**config.mk**
```make
export PLATFORM = asap7
export DESIGN_NAME = load_store_unit
export DESIGN_NICKNAME = d
export VERILOG_FILES = /design/src/rtl/load_store_unit.sv
export SDC_FILE = /design/constraint.sdc
export NUM_CORES = 1
export LEC_CHECK = 0
export BUFFER_PORTS_ARGS = -buffer_cell BUFx2_ASAP7_75t_R
export CORE_AREA = 1 1 14.5 14.7
export CORNER = WC
export CTS_CLUSTER_SIZE = 30
export DETAILED_ROUTE_END_ITERATION = 8
export DIE_AREA = 0 0 15.5 15.7
export PLACE_DENSITY_LB_ADDON = 0.12
export SYNTH_ARGS = -nofsm -noshare
export SYNTH_HDL_FRONTEND = slang
export SYNTH_SLANG_ARGS = --single-unit
```
**constraint.sdc**
```tcl
# times in ps, capacitances in fF
create_clock -name clk -period 1050 [get_ports clk]
set_clock_uncertainty 10 [all_clocks]
set_input_delay 210 -clock clk [delete_from_list [all_inputs] [get_ports clk]]
set_output_delay 210 -clock clk [all_outputs]
set_load 1 [all_outputs]
```
**src/rtl/load_store_unit.sv**
```systemverilog
// -----------------------------------------------------------------------------
// load_store_unit
//
// Data-memory access stage placed after the ALU of a single-cycle core.
// It takes the effective address, the store data and the RISC-V funct3 of a
// load/store. It runs one req/gnt/rvalid transaction to a variable-latency
// data memory. For loads it returns sign- or zero-extended data. While an
// access is in flight it stalls the core.
//
// Parameters
//   ADDR_WIDTH      byte address width, core side and memory side
//   TIMEOUT_CYCLES  maximum REQ+WAIT cycles before a forced error completion
//                   (0 disables the timeout)
//
// Ports
//   clk, rst_n      clock, asynchronous active-low reset
//   req_valid       core presents a load/store (held until stall drops)
//   req_we          1 = store, 0 = load
//   req_funct3      RISC-V funct3 (access size and signedness)
//   req_addr        effective byte address
//   req_wdata       right-aligned store data
//   stall           core must hold PC, instruction and request
//   rdata           extended load data, qualified by resp_valid
//   resp_valid      one-cycle completion pulse
//   err             error completion (bad funct3, timeout, misaligned)
//   mem_req/mem_we/mem_addr/mem_wstrb/mem_wdata  memory request side
//   mem_gnt         memory accepted the request
//   mem_rvalid      read data valid (never in the same cycle as its gnt)
//   mem_rdata       read word
//
// Build option
//   LSU_MISALIGN_TRAP_EN  when defined, misaligned halfword/word accesses
//                         complete with err = 1 and make no memory access.
//                         When undefined, the low address bits that do not
//                         matter for the access size are ignored.
// -----------------------------------------------------------------------------
module load_store_unit #(
    parameter int ADDR_WIDTH     = 32,
    parameter int TIMEOUT_CYCLES = 64
) (
    input  logic                  clk,
    input  logic                  rst_n,

    input  logic                  req_valid,
    input  logic                  req_we,
    input  logic [2:0]            req_funct3,
    input  logic [ADDR_WIDTH-1:0] req_addr,
    input  logic [31:0]           req_wdata,

    output logic                  stall,
    output logic [31:0]           rdata,
    output logic                  resp_valid,
    output logic                  err,

    output logic                  mem_req,
    output logic                  mem_we,
    output logic [ADDR_WIDTH-1:0] mem_addr,
    output logic [3:0]            mem_wstrb,
    output logic [31:0]           mem_wdata,
    input  logic                  mem_gnt,
    input  logic                  mem_rvalid,
    input  logic [31:0]           mem_rdata
);

    typedef enum logic [1:0] {
        S_IDLE,
        S_REQ,
        S_WAIT,
        S_RESP
    } state_t;

    // The counter can step one past TIMEOUT_CYCLES when a load is granted on
    // the last allowed cycle, so leave headroom above the limit.
    localparam int CNT_W = $clog2(TIMEOUT_CYCLES + 3);

    state_t             r_state;
    state_t             w_state_next;

    logic               r_mem_we;
    logic [2:0]         r_funct3;
    logic [1:0]         r_lane;
    logic [ADDR_WIDTH-1:0] r_mem_addr;
    logic [3:0]         r_mem_wstrb;
    logic [31:0]        r_mem_wdata;
    logic [31:0]        r_rdata;
    logic               r_err;
    logic [CNT_W-1:0]   r_cnt;

    logic               w_legal;
    logic               w_misaligned;
    logic               w_access_ok;
    logic               w_timeout;
    logic [3:0]         w_wstrb;
    logic [31:0]        w_wdata;
    logic [7:0]         w_byte;
    logic [15:0]        w_half;
    logic [31:0]        w_load_data;

    // -------------------------------------------------------------------------
    // Request decode
    // -------------------------------------------------------------------------
    // NOTE: every signal written in an always_comb gets a default first so no
    // path through the block can leave it unassigned and infer a latch.
    always_comb begin
        w_legal = 1'b0;
        case (req_funct3)
            3'b000, 3'b001, 3'b010: w_legal = 1'b1;
            3'b100, 3'b101:         w_legal = ~req_we;  // LBU/LHU have no store form
            default:                w_legal = 1'b0;
        endcase
    end

`ifdef LSU_MISALIGN_TRAP_EN
    assign w_misaligned = ((req_funct3[1:0] == 2'b01) && req_addr[0]) ||
                          ((req_funct3[1:0] == 2'b10) && (req_addr[1:0] != 2'b00));
`else
    assign w_misaligned = 1'b0;
`endif

    assign w_access_ok = w_legal && !w_misaligned;

    // Store lane strobes and lane-replicated data. Loads present no strobes.
    always_comb begin
        w_wstrb = 4'b0000;
        w_wdata = 32'h0;
        if (req_we) begin
            case (req_funct3[1:0])
                2'b00: begin
                    w_wstrb = 4'b0001 << req_addr[1:0];
                    w_wdata = {4{req_wdata[7:0]}};
                end
                2'b01: begin
                    w_wstrb = req_addr[1] ? 4'b1100 : 4'b0011;
                    w_wdata = {2{req_wdata[15:0]}};
                end
                default: begin
                    w_wstrb = 4'b1111;
                    w_wdata = req_wdata;
                end
            endcase
        end
    end

    // -------------------------------------------------------------------------
    // Load data selection and extension (funct3[2] = 1 means unsigned)
    // -------------------------------------------------------------------------
    always_comb begin
        w_byte      = mem_rdata[{r_lane, 3'b000} +: 8];
        w_half      = r_lane[1] ? mem_rdata[31:16] : mem_rdata[15:0];
        w_load_data = mem_rdata;
        case (r_funct3[1:0])
            2'b00:   w_load_data = {{24{w_byte[7] & ~r_funct3[2]}}, w_byte};
            2'b01:   w_load_data = {{16{w_half[15] & ~r_funct3[2]}}, w_half};
            default: w_load_data = mem_rdata;
        endcase
    end

    // A grant or rvalid arriving on the limit cycle wins over the timeout,
    // because the FSM checks those first.
    assign w_timeout = (TIMEOUT_CYCLES != 0) &&
                       ((r_cnt + CNT_W'(1)) >= CNT_W'(TIMEOUT_CYCLES));

    // -------------------------------------------------------------------------
    // FSM: state register
    // -------------------------------------------------------------------------
    // NOTE: sequential state uses non-blocking assignments so every register
    // samples pre-edge values regardless of statement order.
    always_ff @(posedge clk or negedge rst_n) begin
        if (!rst_n) begin
            r_state <= S_IDLE;
        end else begin
            r_state <= w_state_next;
        end
    end

    // -------------------------------------------------------------------------
    // FSM: next state and handshake outputs
    // -------------------------------------------------------------------------
    always_comb begin
        w_state_next = r_state;
        mem_req      = 1'b0;
        resp_valid   = 1'b0;
        // Combinational so that a request stalls the core from its first cycle.
        stall        = req_valid && (r_state != S_RESP);

        case (r_state)
            S_IDLE: begin
                if (req_valid) begin
                    w_state_next = w_access_ok ? S_REQ : S_RESP;
                end
            end
            S_REQ: begin
                mem_req = 1'b1;
                if (mem_gnt) begin
                    w_state_next = r_mem_we ? S_RESP : S_WAIT;  // stores are posted
                end else if (w_timeout) begin
                    w_state_next = S_RESP;
                end
            end
            S_WAIT: begin
                if (mem_rvalid || w_timeout) begin
                    w_state_next = S_RESP;
                end
            end
            S_RESP: begin
                resp_valid   = 1'b1;
                w_state_next = S_IDLE;
            end
            default: w_state_next = S_IDLE;
        endcase
    end

    // -------------------------------------------------------------------------
    // Datapath registers
    // -------------------------------------------------------------------------
    always_ff @(posedge clk or negedge rst_n) begin
        if (!rst_n) begin
            r_mem_we    <= 1'b0;
            r_funct3    <= 3'b000;
            r_lane      <= 2'b00;
            r_mem_addr  <= '0;
            r_mem_wstrb <= 4'b0000;
            r_mem_wdata <= 32'h0;
            r_rdata     <= 32'h0;
            r_err       <= 1'b0;
            r_cnt       <= '0;
        end else begin
            case (r_state)
                S_IDLE: begin
                    if (req_valid) begin
                        r_rdata <= 32'h0;
                        r_err   <= !w_access_ok;
                        // A rejected request leaves the memory side untouched.
                        if (w_access_ok) begin
                            r_mem_we    <= req_we;
                            r_funct3    <= req_funct3;
                            r_lane      <= req_addr[1:0];
                            r_mem_addr  <= {req_addr[ADDR_WIDTH-1:2], 2'b00};
                            r_mem_wstrb <= w_wstrb;
                            r_mem_wdata <= w_wdata;
                        end
                    end
                end
                S_REQ: begin
                    if (!mem_gnt && w_timeout) begin
                        r_err <= 1'b1;
                    end
                end
                S_WAIT: begin
                    if (mem_rvalid) begin
                        r_rdata <= w_load_data;
                    end else if (w_timeout) begin
                        r_err <= 1'b1;
                    end
                end
                default: ;
            endcase

            if (w_state_next == S_IDLE) begin
                r_cnt <= '0;
            end else if ((r_state == S_REQ) || (r_state == S_WAIT)) begin
                r_cnt <= r_cnt + CNT_W'(1);
            end
        end
    end

    assign mem_we    = r_mem_we;
    assign mem_addr  = r_mem_addr;
    assign mem_wstrb = r_mem_wstrb;
    assign mem_wdata = r_mem_wdata;
    assign rdata     = r_rdata;
    assign err       = r_err;

endmodule

```
* Word-level counts from Yosys, hierarchy flattened *
Index checks and enable logic that the tools add are counted.

word-level totals
  word-level logic and storage cells = 79
  output and inout bits = 105
  bits in registers = 114
  input bits = 105

cells by class
  bitwise gates (word level) = 4
  $add $sub $neg = 1
  equal/unequal tests = 15
  muxes and demuxes = 27
  $lt $le $gt $ge = 1
  reduce and logical (&&, ||, !) cells = 19
  shift operators = 2

operators with widths
  kind                                                                    count
  32-bit one-hot mux with 2 select lines                                  3
  32-bit 2-to-1 mux                                                       3
  32-bit by 6-bit variable part select with 8-bit output                  1
  16-bit 2-to-1 mux                                                       1
  7-bit 2-to-1 mux                                                        2
  2-bit != test (second input constant)                                   6
  2-bit 2-to-1 mux                                                        5
  2-bit zero test                                                         4
  4-bit 2-to-1 mux                                                        2
  2-bit one-hot mux with 4 select lines                                   1
  4-bit one-hot mux with 2 select lines                                   1
  7-bit by 1-bit adder with 7-bit output (second input constant)          1
  7-bit greater-or-equal comparator (second input constant)               1
  1-bit 2-to-1 mux                                                        7
  2-bit by 1-bit equality test with 1-bit output (second input constant)  3
  3-bit equality test (second input constant)                             2
  3-bit AND reduction                                                     2
  5-bit AND reduction                                                     1
  2-bit equality test (second input constant)                             2
  2-bit nonzero test                                                      2
  1-bit by 2-bit << shifter with 4-bit output (first input constant)      1
  3-bit by 1-bit equality test with 1-bit output (second input constant)  1
  3-bit by 2-bit equality test with 1-bit output (second input constant)  1
  3-bit zero test                                                         1
  10 further kinds                                                        15

* Depth between registers and ports, before layout *
Gate-level depths: netlist of the first run.

  depth after elaboration = 8
  depth in mapped cells = 7
  gate-level depth less buffers = 5

* Least setup slack after synthesis of the first run *
OpenSTA, ideal clock, no wires.

  kind = in2reg
  start = input port req_valid
  end = register r_cnt[6]
  data required time = 1006.5 ps
  cell stages on the path = 6
  arrival = 478.9 ps
  setup time = 33.5 ps
  path slack = 527.6 ps
  path buffers = 1
  cell sequence = AND3x1 -> BUFx3 -> OR5x1 -> OR2x2 -> XOR2x2 -> AND2x4

on the way
  word-level cells in the longest chain between the ends = 4
  elaborated cells between the ends (all ways) = 5
  classes of those cells = 3 x mux; 2 x reduce/logical

RTL lines
  element                                                        RTL line  RTL
  start, declared                                                44        input logic req_valid,
  2-bit 2-to-1 mux (*)                                           188       if (req_valid) begin
  2-bit one-hot mux with 4 select lines (*)                      186       case (r_state)
  2-bit zero test (*)                                            259       if (w_state_next == S_IDLE) begin
  7-bit 2-to-1 mux / 2-bit nonzero test (equally long branches)  n/a
  end signal, assigned                                           262       r_cnt <= r_cnt + CNT_W'(1);
  end, declared                                                  87        logic [CNT_W-1:0] r_cnt;

Mark *: on every way between the ends. The rest lies on a longest branch, timed or not.
A chain may end at the register's enable or synchronous reset.

* Worst setup path after layout of the first run *
  start = input port req_funct3[1]
  end = register r_mem_wdata[25] (netlist: mem_wdata[25])

on the way
  word-level cells in the longest chain between the ends = 4
  elaborated cells between the ends (all ways) = 13
  classes of those cells = 5 x eq/ne; 3 x mux; 5 x reduce/logical

RTL lines
  element                                                                       RTL line  RTL
  start, declared                                                               46        input logic [2:0] req_funct3,
  3-bit by 1-bit equality test with 1-bit output, or another cell as far along  106       case (req_funct3)
  3-bit OR reduction / 2-bit OR reduction (equally long branches)               106
  1-bit one-hot mux with 2 select lines                                         106
  3-bit AND reduction (no source line)                                          n/a
  end signal, assigned                                                          240       r_mem_wdata <= w_wdata;
  end, declared                                                                 84        logic [31:0] r_mem_wdata;

Several ways; a longest one is shown, not always the timed one.

==> run metrics, run 1 <==
Synth Cell Area=~91 um^2; vias per inst=between 7 and 8; Die H=around 16 um; power per cell area=between 4000 and 5000 nW/um^2; Slew Viols, Final=0; Congestion Overflow GR=0; DRC errors left=0; design area=around 110 um^2; std cell rows=50; Final min period=between 600 and 700 ps; HP Start=rdata[1]; sequential element share of the synthesized area=0.475; Placer Congestion=0.592; LEAKAGE=roughly 1100 nW; H-tree levels=4; worst path required time=between 1000 and 1500 ps; CTS Buffer Depth=2; CP bufs+invs=2; first-pass GRT wire length=~3.4 mm; ANT cells=0; run status=completed; drt total wl=2.20 mm; Synth area leader=DFFASRHQNx1; area post-placement=~110 um^2; all-layer global routing usage=0.110; Ys Warns=1; period utilization=0.599; syn avg cell area=roughly 0.14 um^2; Peak supply drop=around 0.0013 V; Critical Path Source=req_funct3[1]; worst-path fanout max=37; I/O pins=210; fill cell instance count of the final layout=around 1000; die area=around 240 um^2; wire length on M4=288 um; starting density of the core=0.502; number of global-route vias before repair=between 6000 and 7000; critical path's slowest cell=AND3x2; Final #Nets=1036; post-CTS setup buffers=0; clock sinks=around 110; wire length on M2=~760 um; top-area cell type share of the netlist area=0.475; max incr delay on CP=132 ps; Post-DRT Antenna Nets=0; flop-to-flop setup slack=approximately 430 ps; Core Box Area=between 150 and 200 um^2; Worst Setup Start Kind=input pin; CP Class=in2reg; clock root cell=BUFx4; largest net degree at the start of global routing=75; Critical Path Sink Type=register; Die W=around 16 um; type of the worst min-delay path=reg2reg; RSZ-0062 raised after global routing=false; max-capacitance violation count=0; Yosys reg bits=approximately 110; worst slew pin tran=a little under 300 ps; final setup fails=0; cells along the critical path=BUFx2 -> AO21x1 -> OAI21x1 -> BUFx2 -> AND3x2 -> OA211x2 -> AO21x1; Hold Fails Final Rpt=0; critical path data arrival time=~700 ps; worst r2r src=r_state[0]; Iteration-0 DRC Markers=about 170; final setup TNS=0 ps; Inserted Clock Buffers=17; worst skew pair latency=122 ps; FMAX=approximately 1600 MHz; Synth cell types=28; vias post-DR=~7400; delay-heaviest family, CP=buffers and inverters; pre-CTS setup slack=slightly above 300 ps; cell count after synthesis=667; hold_buf cts=0; M3 WL post-DR=~1.1 mm; port buffer count=207; P&R area growth vs syn=24.5%; synth top area cells=DFFASRHQNx1 47%, AO21x1 8.5%, AO22x1 6.3%; worst setup margin=approximately 420 ps; clock-pin slew on the worst setup and hold paths=around 21 ps; drt wl/cell=roughly 2.1 um; Resize count post-CTS=0; total power=0.000497 W; max_slew headroom=0.0919; Pre-antenna DRT Iters=6; dpl hpwl=between 1.5 and 2 mm; fraction of layout cells with a size suffix above 1=0.349; CTS tree=built
[path summary, 6_finish.rpt]
path / end / cells after the start
max in group asynchronous: mem_addr[9] / 2
min reg2reg: rdata[1] / 2
min: rdata[1] / 2
min in group asynchronous: rdata[21] / 1
max reg2reg: mem_wdata[7] / 4
max: mem_wdata[25] / 7
[worst min-delay path, cell delays in order, from the launching register on]
cell and delay [ps]:
DFFASRHQNx1 77, INVx1 15, AO32x1 30
[cells in the mapped netlist (all sizes together)]
cell type / instances
TIEHI: 1
OR3: 4
OA211: 9
XOR2: 4
AND3: 51
AO22: 44
OA21: 23
INV: 113
NAND2: 18
AO221: 17
AOI21: 7
OAI21: 6
OR2: 13
AO32: 32
TIELO: 1
BUF: 82
OR4: 1
DFFASRHQN: 114
NOR2: 4
AND2: 33
AOI211: 1
AO21: 88
OR5: 1
[report_power, final]
group	internal, W	total, W	switching (W)	leakage, nW
clock network	0.0000694	0.000114	0.0000447	101
registers	0.000145	0.000167	0.0000219	241
logic	0.000107	0.000215	0.000108	735
total	0.000321	0.000497	0.000174	1080
[through the flow]
| stage | cells | hold WS, ps | utilization |
|---|---|---|---|
| after floorplan | 781 | 85.7 | - |
| after global placement | 1012 | 89.5 | 0.596 |
| after detailed placement | 1012 | 89.5 | 0.596 |
| after CTS | 1044 | 89.8 | 0.625 |
| after global routing | 1044 | 92.2 | 0.625 |
| final | 1044 | 88.9 | 0.625 |
[final cells by class]
cell class	instances	area [um^2]	area share
sequential	114	43.2	0.381
tap	100	2.92	0.0257
inverter	113	4.96	0.0437
multi-input combinational	356	36.5	0.322
clock inverter	10	0.889	0.00784
timing repair buffer	213	15.6	0.137
clock buffer	22	4.27	0.0377
tie	116	5.07	0.0448
[cell families after synthesis]
group / share of synthesized area
AOI/OAI and AO/OA: 0.272
buffers and inverters: 0.124
and+or+nand+nor: 0.121
DFF: 0.475
xor gates and xnor gates: 0.00705
other: 0.000961
[registers in the layout, summed over array words and instances, names as in the netlist]
name       count
mem_addr      30
r_lane         2
r_cnt          7
r_funct3       3
r_state        2
rdata         32
mem_wdata     32
mem_wstrb      4
err            1
mem_we         1
[layer usage]
layer,part of all wire,up-vias,GRT usage
M1,-,2666,-
M2,0.34,3946,0.240
M3,0.48,620,0.216
M4,0.13,127,0.0479
M5,0.045,0,0.0363
M6,0,0,0
M7,0,-,0
[cell usage in the layout, fill, tap and decap left out, drive strengths merged, types with 17 or more instances in the layout]
master,count
NAND2,18
OA21,23
BUF,235
INV,123
DFFASRHQN,114
AO32,32
AND2,33
AO21,88
AND3,51
AO22,44
TIEHI,114
AO221,17
No activity file was read; power rests on OpenSTA's default activity.
==> run 2, diff against run 1 <==
==> constraint.sdc (replaced) <==
# times in ps, capacitances in fF
create_clock -name clk -period 650 [get_ports clk]
set_clock_uncertainty 10 [all_clocks]
set_input_delay 130 -clock clk [delete_from_list [all_inputs] [get_ports clk]]
set_output_delay 130 -clock clk [all_outputs]
set_load 1 [all_outputs]
==> run metrics, run 2 (same netlist as run 1, synthesis figures left out) <==
Post-DRT Antenna Nets=0 (unchanged); Peak supply drop=0.00236 V (+77%); post-CTS setup buffers=0 (unchanged); dpl hpwl=1.63 mm (about the same); vias per inst=7.04 (-0.11%); worst r2r path cells=5 (+1); final setup fails=0 (unchanged); critical path data arrival time=610 ps (-90 ps); I/O pins=210 (unchanged); max-capacitance violation count=0 (unchanged); worst setup margin=137 ps (-284 ps); area of the multi-input gates=36.5 um^2 (unchanged); critical path's slowest cell=DFFASRHQNx1; type of the worst min-delay path=in2async; number of global-route vias before repair=6927 (+0.20%); drt wl/cell=2.11 um (about the same); register area=43.2 um^2 (unchanged); Die H=15.7 um (unchanged); commonest non-fill, non-tap cells in the layout=219 x BUFx2, 114 x DFFASRHQNx1, 114 x TIEHIx1; cells along the critical path=AND3x1 -> BUFx2 -> NAND2x1 -> BUFx5 -> OA211x2; FMAX=between 1500 and 2000 MHz; worst r2r src=r_state[1]; Hold Fails Final Rpt=0 (unchanged); Critical Path Source=r_state[1]; all-layer global routing usage=0.110 (about the same); Critical Path Sink Type=register; worst-path fanout max=47 (+27%); final core occ=0.628 (+0.00329); power per cell area=7060 nW/um^2 (+61%); CTS tree=built; starting density of the core=0.502 (unchanged); ANT cells=0 (unchanged); Final min period=between 500 and 600 ps; cell count along the critical path=5 (-2); placed instance count=1018 (+0.59%); RSZ-0062 raised after global routing=false; hold_buf cts=0 (unchanged); CP bufs+invs=2 (unchanged); worst path required time=748 ps (-374 ps); P&R area growth vs syn=25.2%; final std cells w/o fill=1050 (+0.57%); drt total wl=2.21 mm (+0.64%); Inserted Clock Buffers=17 (unchanged); DRC errors left=0 (unchanged); Placer Congestion=0.574 (-3.0%); max incr delay on CP=130 ps (-2 ps); worst skew pair latency=120 ps (-2 ps); Final #Nets=1042 (+0.58%); pre-CTS setup slack=149 ps (-160 ps); clock-pin slew on the worst setup and hold paths=22 ps (about the same); fraction of layout cells with a size suffix above 1=0.353 (+0.00411); Resize count post-CTS=0 (unchanged); Congestion Overflow GR=0 (unchanged); CP Class=reg2reg; clock sinks=114 (unchanged); delay-heaviest family, CP=flip-flops; fill cell instance count of the final layout=1039 (+3.0%); max_slew headroom=0.193 (+0.101); clock root cell=BUFx4; period utilization=0.789; std cell rows=50 (unchanged); vias post-DR=7393 (+0.46%); Iteration-0 DRC Markers=214 (+27%); run status=completed; first-pass GRT wire length=3.46 mm (+0.67%); LEAKAGE=1090 nW (+1.0%); CTS Buffer Depth=2 (unchanged); Slew Viols, Final=0 (unchanged); Die W=15.5 um (unchanged); final setup TNS=0 ps (unchanged); design area=114 um^2 (+0.53%); most common cell after layout, fill and taps aside=BUFx2; largest net degree at the start of global routing=71 (-5.3%); die area=243 um^2 (unchanged); Core Box Area=182 um^2 (unchanged); Worst Setup Start Kind=register; worst slew pin tran=258 ps (-32.4 ps); area post-placement=109 um^2 (+0.50%); port buffer count=207 (unchanged); Pre-antenna DRT Iters=4 (-2); H-tree levels=4 (unchanged)
==> run 2: changes by cell type in the layout (fill, tap and decap cells not counted), sizes merged <==
| cell | previous run | this run |
|---|---|---|
| INV | 123 | 119 |
| BUF | 235 | 245 |
==> run 2: path summary, 6_finish.rpt <==
| path | end | slack, ps |
|---|---|---|
| max in group asynchronous | mem_addr[28] | 406 |
| worst max register to register | err | 137 |
| worst min register to register | rdata[19] | 90 |
| min in group clk | mem_wdata[6] | 37 |
| worst min-delay path | rdata[22] | 22 |
| worst max-delay path | err | 137 |
==> run 2: layout make-up <==
cell class / instances / area share
repair buffers: 219 / 0.141
well taps: 100 / 0.0256
tie cells: 116 / 0.0445
clock inverters: 6 / 0.00435
multi-input cells: 356 / 0.320
inverters: 113 / 0.0435
clock buffers: 26 / 0.0414
flip-flops and latches: 114 / 0.379
==> run 2: report_power, final <==
part,internal (W),switching [W],total [W]
combinational,0.000174,0.000177,0.000352
clock,0.000118,0.0000671,0.000186
sequential,0.000235,0.0000320,0.000267
total,0.000527,0.000276,0.000804
==> run 2: per-layer routing <==
metal  GRT usage  vias to the layer above  routed length [um]
M1             -                     2678                   -
M2         0.246                     4006                 803
M3         0.209                      580                1030
M4        0.0497                      129                 264
M5        0.0371                        0                 112
M6             0                        0                   0
M7             0                        -                   0
==> run 2: stage by stage <==
step	hold WS, ps	power [W]
4_1_cts	32.3	0.000807
5_1_grt	23.8	0.000834
6_report	22.3	0.000804
2_1_floorplan	85.7	0.000539
3_3_place_gp	89.2	0.000616
3_5_place_dp	90.9	0.000621
==> run 3, diff against run 2 <==
--- a/config.mk
+++ b/config.mk
@@ -5,12 +5,13 @@
 export SDC_FILE = /design/constraint.sdc
 export NUM_CORES = 1
 export LEC_CHECK = 0
+export ABC_AREA = 1
 export BUFFER_PORTS_ARGS = -buffer_cell BUFx2_ASAP7_75t_R
-export CORE_AREA = 1 1 14.5 14.7
+export CORE_AREA = 1 1 15 15.2
 export CORNER = WC
 export CTS_CLUSTER_SIZE = 30
 export DETAILED_ROUTE_END_ITERATION = 8
-export DIE_AREA = 0 0 15.5 15.7
+export DIE_AREA = 0 0 16 16.2
 export PLACE_DENSITY_LB_ADDON = 0.12
 export SYNTH_ARGS = -nofsm -noshare
 export SYNTH_HDL_FRONTEND = slang
==> constraint.sdc (replaced) <==
# times in ps, capacitances in fF
create_clock -name clk -period 421 [get_ports clk]
set_clock_uncertainty 10 [all_clocks]
set_input_delay 84.2 -clock clk [delete_from_list [all_inputs] [get_ports clk]]
set_output_delay 84.2 -clock clk [all_outputs]
set_load 1 [all_outputs]
==> run metrics, run 3 <==
Post-DRT Antenna Nets=0 (unchanged); LEAKAGE=1280 nW (+18%); drt wl/cell=1.79 um (-15%); all-layer global routing usage=0.103 (-0.00712); flop-to-flop setup slack=-1 ps (-138 ps); H-tree levels=4 (unchanged); Critical Path Sink Type=output pin; Iteration-0 DRC Markers=94 (-56%); critical path data arrival time=328 ps (-282 ps); dpl hpwl=1.64 mm (+0.51%); clock sinks=114 (unchanged); top-area cell type share of the netlist area=0.468 (-0.00704); P&R area growth vs syn=37.5%; Synth Cell Area=92.4 um^2 (+1.5%); design area=127 um^2 (+11%); Yosys reg bits=114 (unchanged); syn avg cell area=0.136 um^2 (-0.43%); port buffer count=207 (unchanged); CP Class=reg2out; Worst Setup Start Kind=register; CP bufs+invs=2 (unchanged); Ys Warns=1 (unchanged); max_slew headroom=0.484 (+0.291); RSZ-0062 raised after global routing=true; FMAX=2370 MHz; Final #Nets=1193 (+14%); cell count after synthesis=680 (+1.9%); I/O pins=210 (unchanged); delay-heaviest family, CP=flip-flops; area post-placement=116 um^2 (+6.4%); worst path required time=327 ps (-421 ps); CTS tree=built; worst slew pin tran=165 ps (-93.2 ps); placed instance count=1098 (+7.9%); Die H=16.2 um (+3.2%); max-capacitance violation count=0 (unchanged); Core Box Area=196 um^2 (+7.8%); Die W=16 um (+3.2%); starting density of the core=0.472 (-0.0291); Peak supply drop=0.00362 V (+54%); failing checks=negative setup slack; first-pass GRT wire length=3.46 mm (-0.12%); type of the worst min-delay path=in2reg; largest net degree at the start of global routing=49 (-31%); clock root cell=BUFx4; final setup fails=5 (+5); Inserted Clock Buffers=17 (unchanged); critical path's slowest cell=DFFASRHQNx1; Hold Fails Final Rpt=0 (unchanged); number of global-route vias before repair=7135 (+3.0%); Synth area leader=DFFASRHQNx1; worst skew pair latency=125 ps (+4 ps); Slew Viols, Final=0 (unchanged); synth top area cells=DFFASRHQNx1 47%, OAI22x1 7.9%, INVx1 7.1%; most frequent cell after synthesis=INVx1; period utilization=1.00; Pre-antenna DRT Iters=4 (unchanged); Congestion Overflow GR=0 (unchanged); DRC errors left=0 (unchanged); Final min period=approximately 420 ps; commonest non-fill, non-tap cells in the layout=287 x BUFx2, 148 x INVx1, 114 x DFFASRHQNx1, 114 x TIEHIx1, 66 x NOR2x1; most common cell after layout, fill and taps aside=BUFx2; top_reg_cell synth=DFFASRHQNx1; Synth cell types=28 (unchanged); cells along the critical path=BUFx3 -> NOR2x2 -> NOR2x1 -> BUFx3; Placer Congestion=0.566 (-1.5%); ANT cells=0 (unchanged); max incr delay on CP=95 ps (-35 ps); run status=finished with violations; sequential element share of the synthesized area=0.468 (-0.00704); worst setup margin=-1.50 ps (-139 ps); drt total wl=2.15 mm (-2.7%); fill cell instance count of the final layout=1133 (+9.0%); CTS Buffer Depth=2 (unchanged); Synth async-reset ratio=1.00 (unchanged); worst-path fanout max=4 (-91%); std cell rows=52 (+4.0%); vias per inst=6.11 (-13%); clock-pin slew on the worst setup and hold paths=23 ps (about the same); Post-synth top cells=149 x INVx1, 114 x DFFASRHQNx1, 68 x NOR2x1, 58 x NAND2x1, 53 x AO21x1; Most common cell on crit path=BUFx3; final std cells w/o fill=1205 (+15%); die area=259 um^2 (+6.5%); power per cell area=11000 nW/um^2 (+55%); vias post-DR=7363 (-0.41%); fraction of layout cells with a size suffix above 1=0.370 (+0.0170)
[run 3: area by class of cell]
class                   count  area [um^2]  area share
flip-flops and latches    114         43.2       0.340
inverters                 154         6.94      0.0546
tie cells                 116         5.07      0.0399
clock buffers              19         3.72      0.0293
repair buffers            313         24.0       0.189
well taps                 104         3.03      0.0239
multi-input cells         372         39.5       0.310
clock inverters            13         1.65      0.0130
[run 3: kinds of logic (layout without fill, tap and decap cells)]
| kind of cell | count (synthesis) | after routing | share of synthesized area |
|---|---|---|---|
| xor gates and xnor gates | 5 | 5 | 0.00868 |
| AOI/OAI and AO/OA | 203 | 203 | 0.257 |
| DFF | 114 | 114 | 0.468 |
| other | 2 | 116 | 0.000947 |
| and+or+nand+nor | 164 | 164 | 0.159 |
| buffers and inverters | 192 | 499 | 0.106 |
[run 3: worst paths after layout]
path	from	endpoint	cells past startpoint
max	r_state[0]	stall	4
min	req_wdata[12]	mem_wdata[12]	4
max reg2reg	r_state[1]	mem_addr[27]	7
min reg2reg	mem_wdata[23]	mem_wdata[23]	1
max in group asynchronous	rst_n	rdata[16]	4
min in group asynchronous	rst_n	mem_wdata[20]	3
[run 3: what timing repair did]
item | 4_1_cts | 5_1_grt
hold buffers | 67 | 6
pin swaps | 0 | 1
hold endpoints to repair | 115 | 6
setup buffers | 1 | 1
gates resized for setup | 3 | 14
setup endpoints to repair | 3 | 29
cloned | 0 | 0
[run 3: worst min-delay path: cells and delay by family]
family          cells  cell delay [ps]
compound gates      2               43
buf+inv             2               35
[run 3: report_power, final]
group	leakage [nW]	switching [W]	internal [W]
logic	940	0.000360	0.000312
clock network	96.5	0.000120	0.000157
registers	244	0.0000738	0.000368
[run 3: per-stage QoR]
stage / TNS, ps / utilization / hold WS [ps] / total power [W] / setup slack, ps
2_1_floorplan: -34.4 / - / 46.0 / 0.000920 / -4.92
3_3_place_gp: 0 / 0.591 / 71.5 / 0.00109 / 6.12
3_5_place_dp: -0.431 / 0.591 / 72.5 / 0.00110 / -0.431
4_1_cts: -16.1 / 0.645 / 0.177 / 0.00139 / -8.21
5_1_grt: -179 / 0.650 / 0.230 / 0.00145 / -16.0
6_report: -4.94 / 0.650 / 6.64 / 0.00139 / -1.50
[run 3: layer usage]
metal  wire, um  track usage  share of wire  vias to the layer above
M1            -            -              -                     2859
M6            0            0              0                        0
M7            0            0              0                        -
M4          196       0.0388          0.091                      147
M5          130       0.0434          0.060                        0
M3         1020        0.200           0.47                      450
M2          804        0.226           0.37                     3907
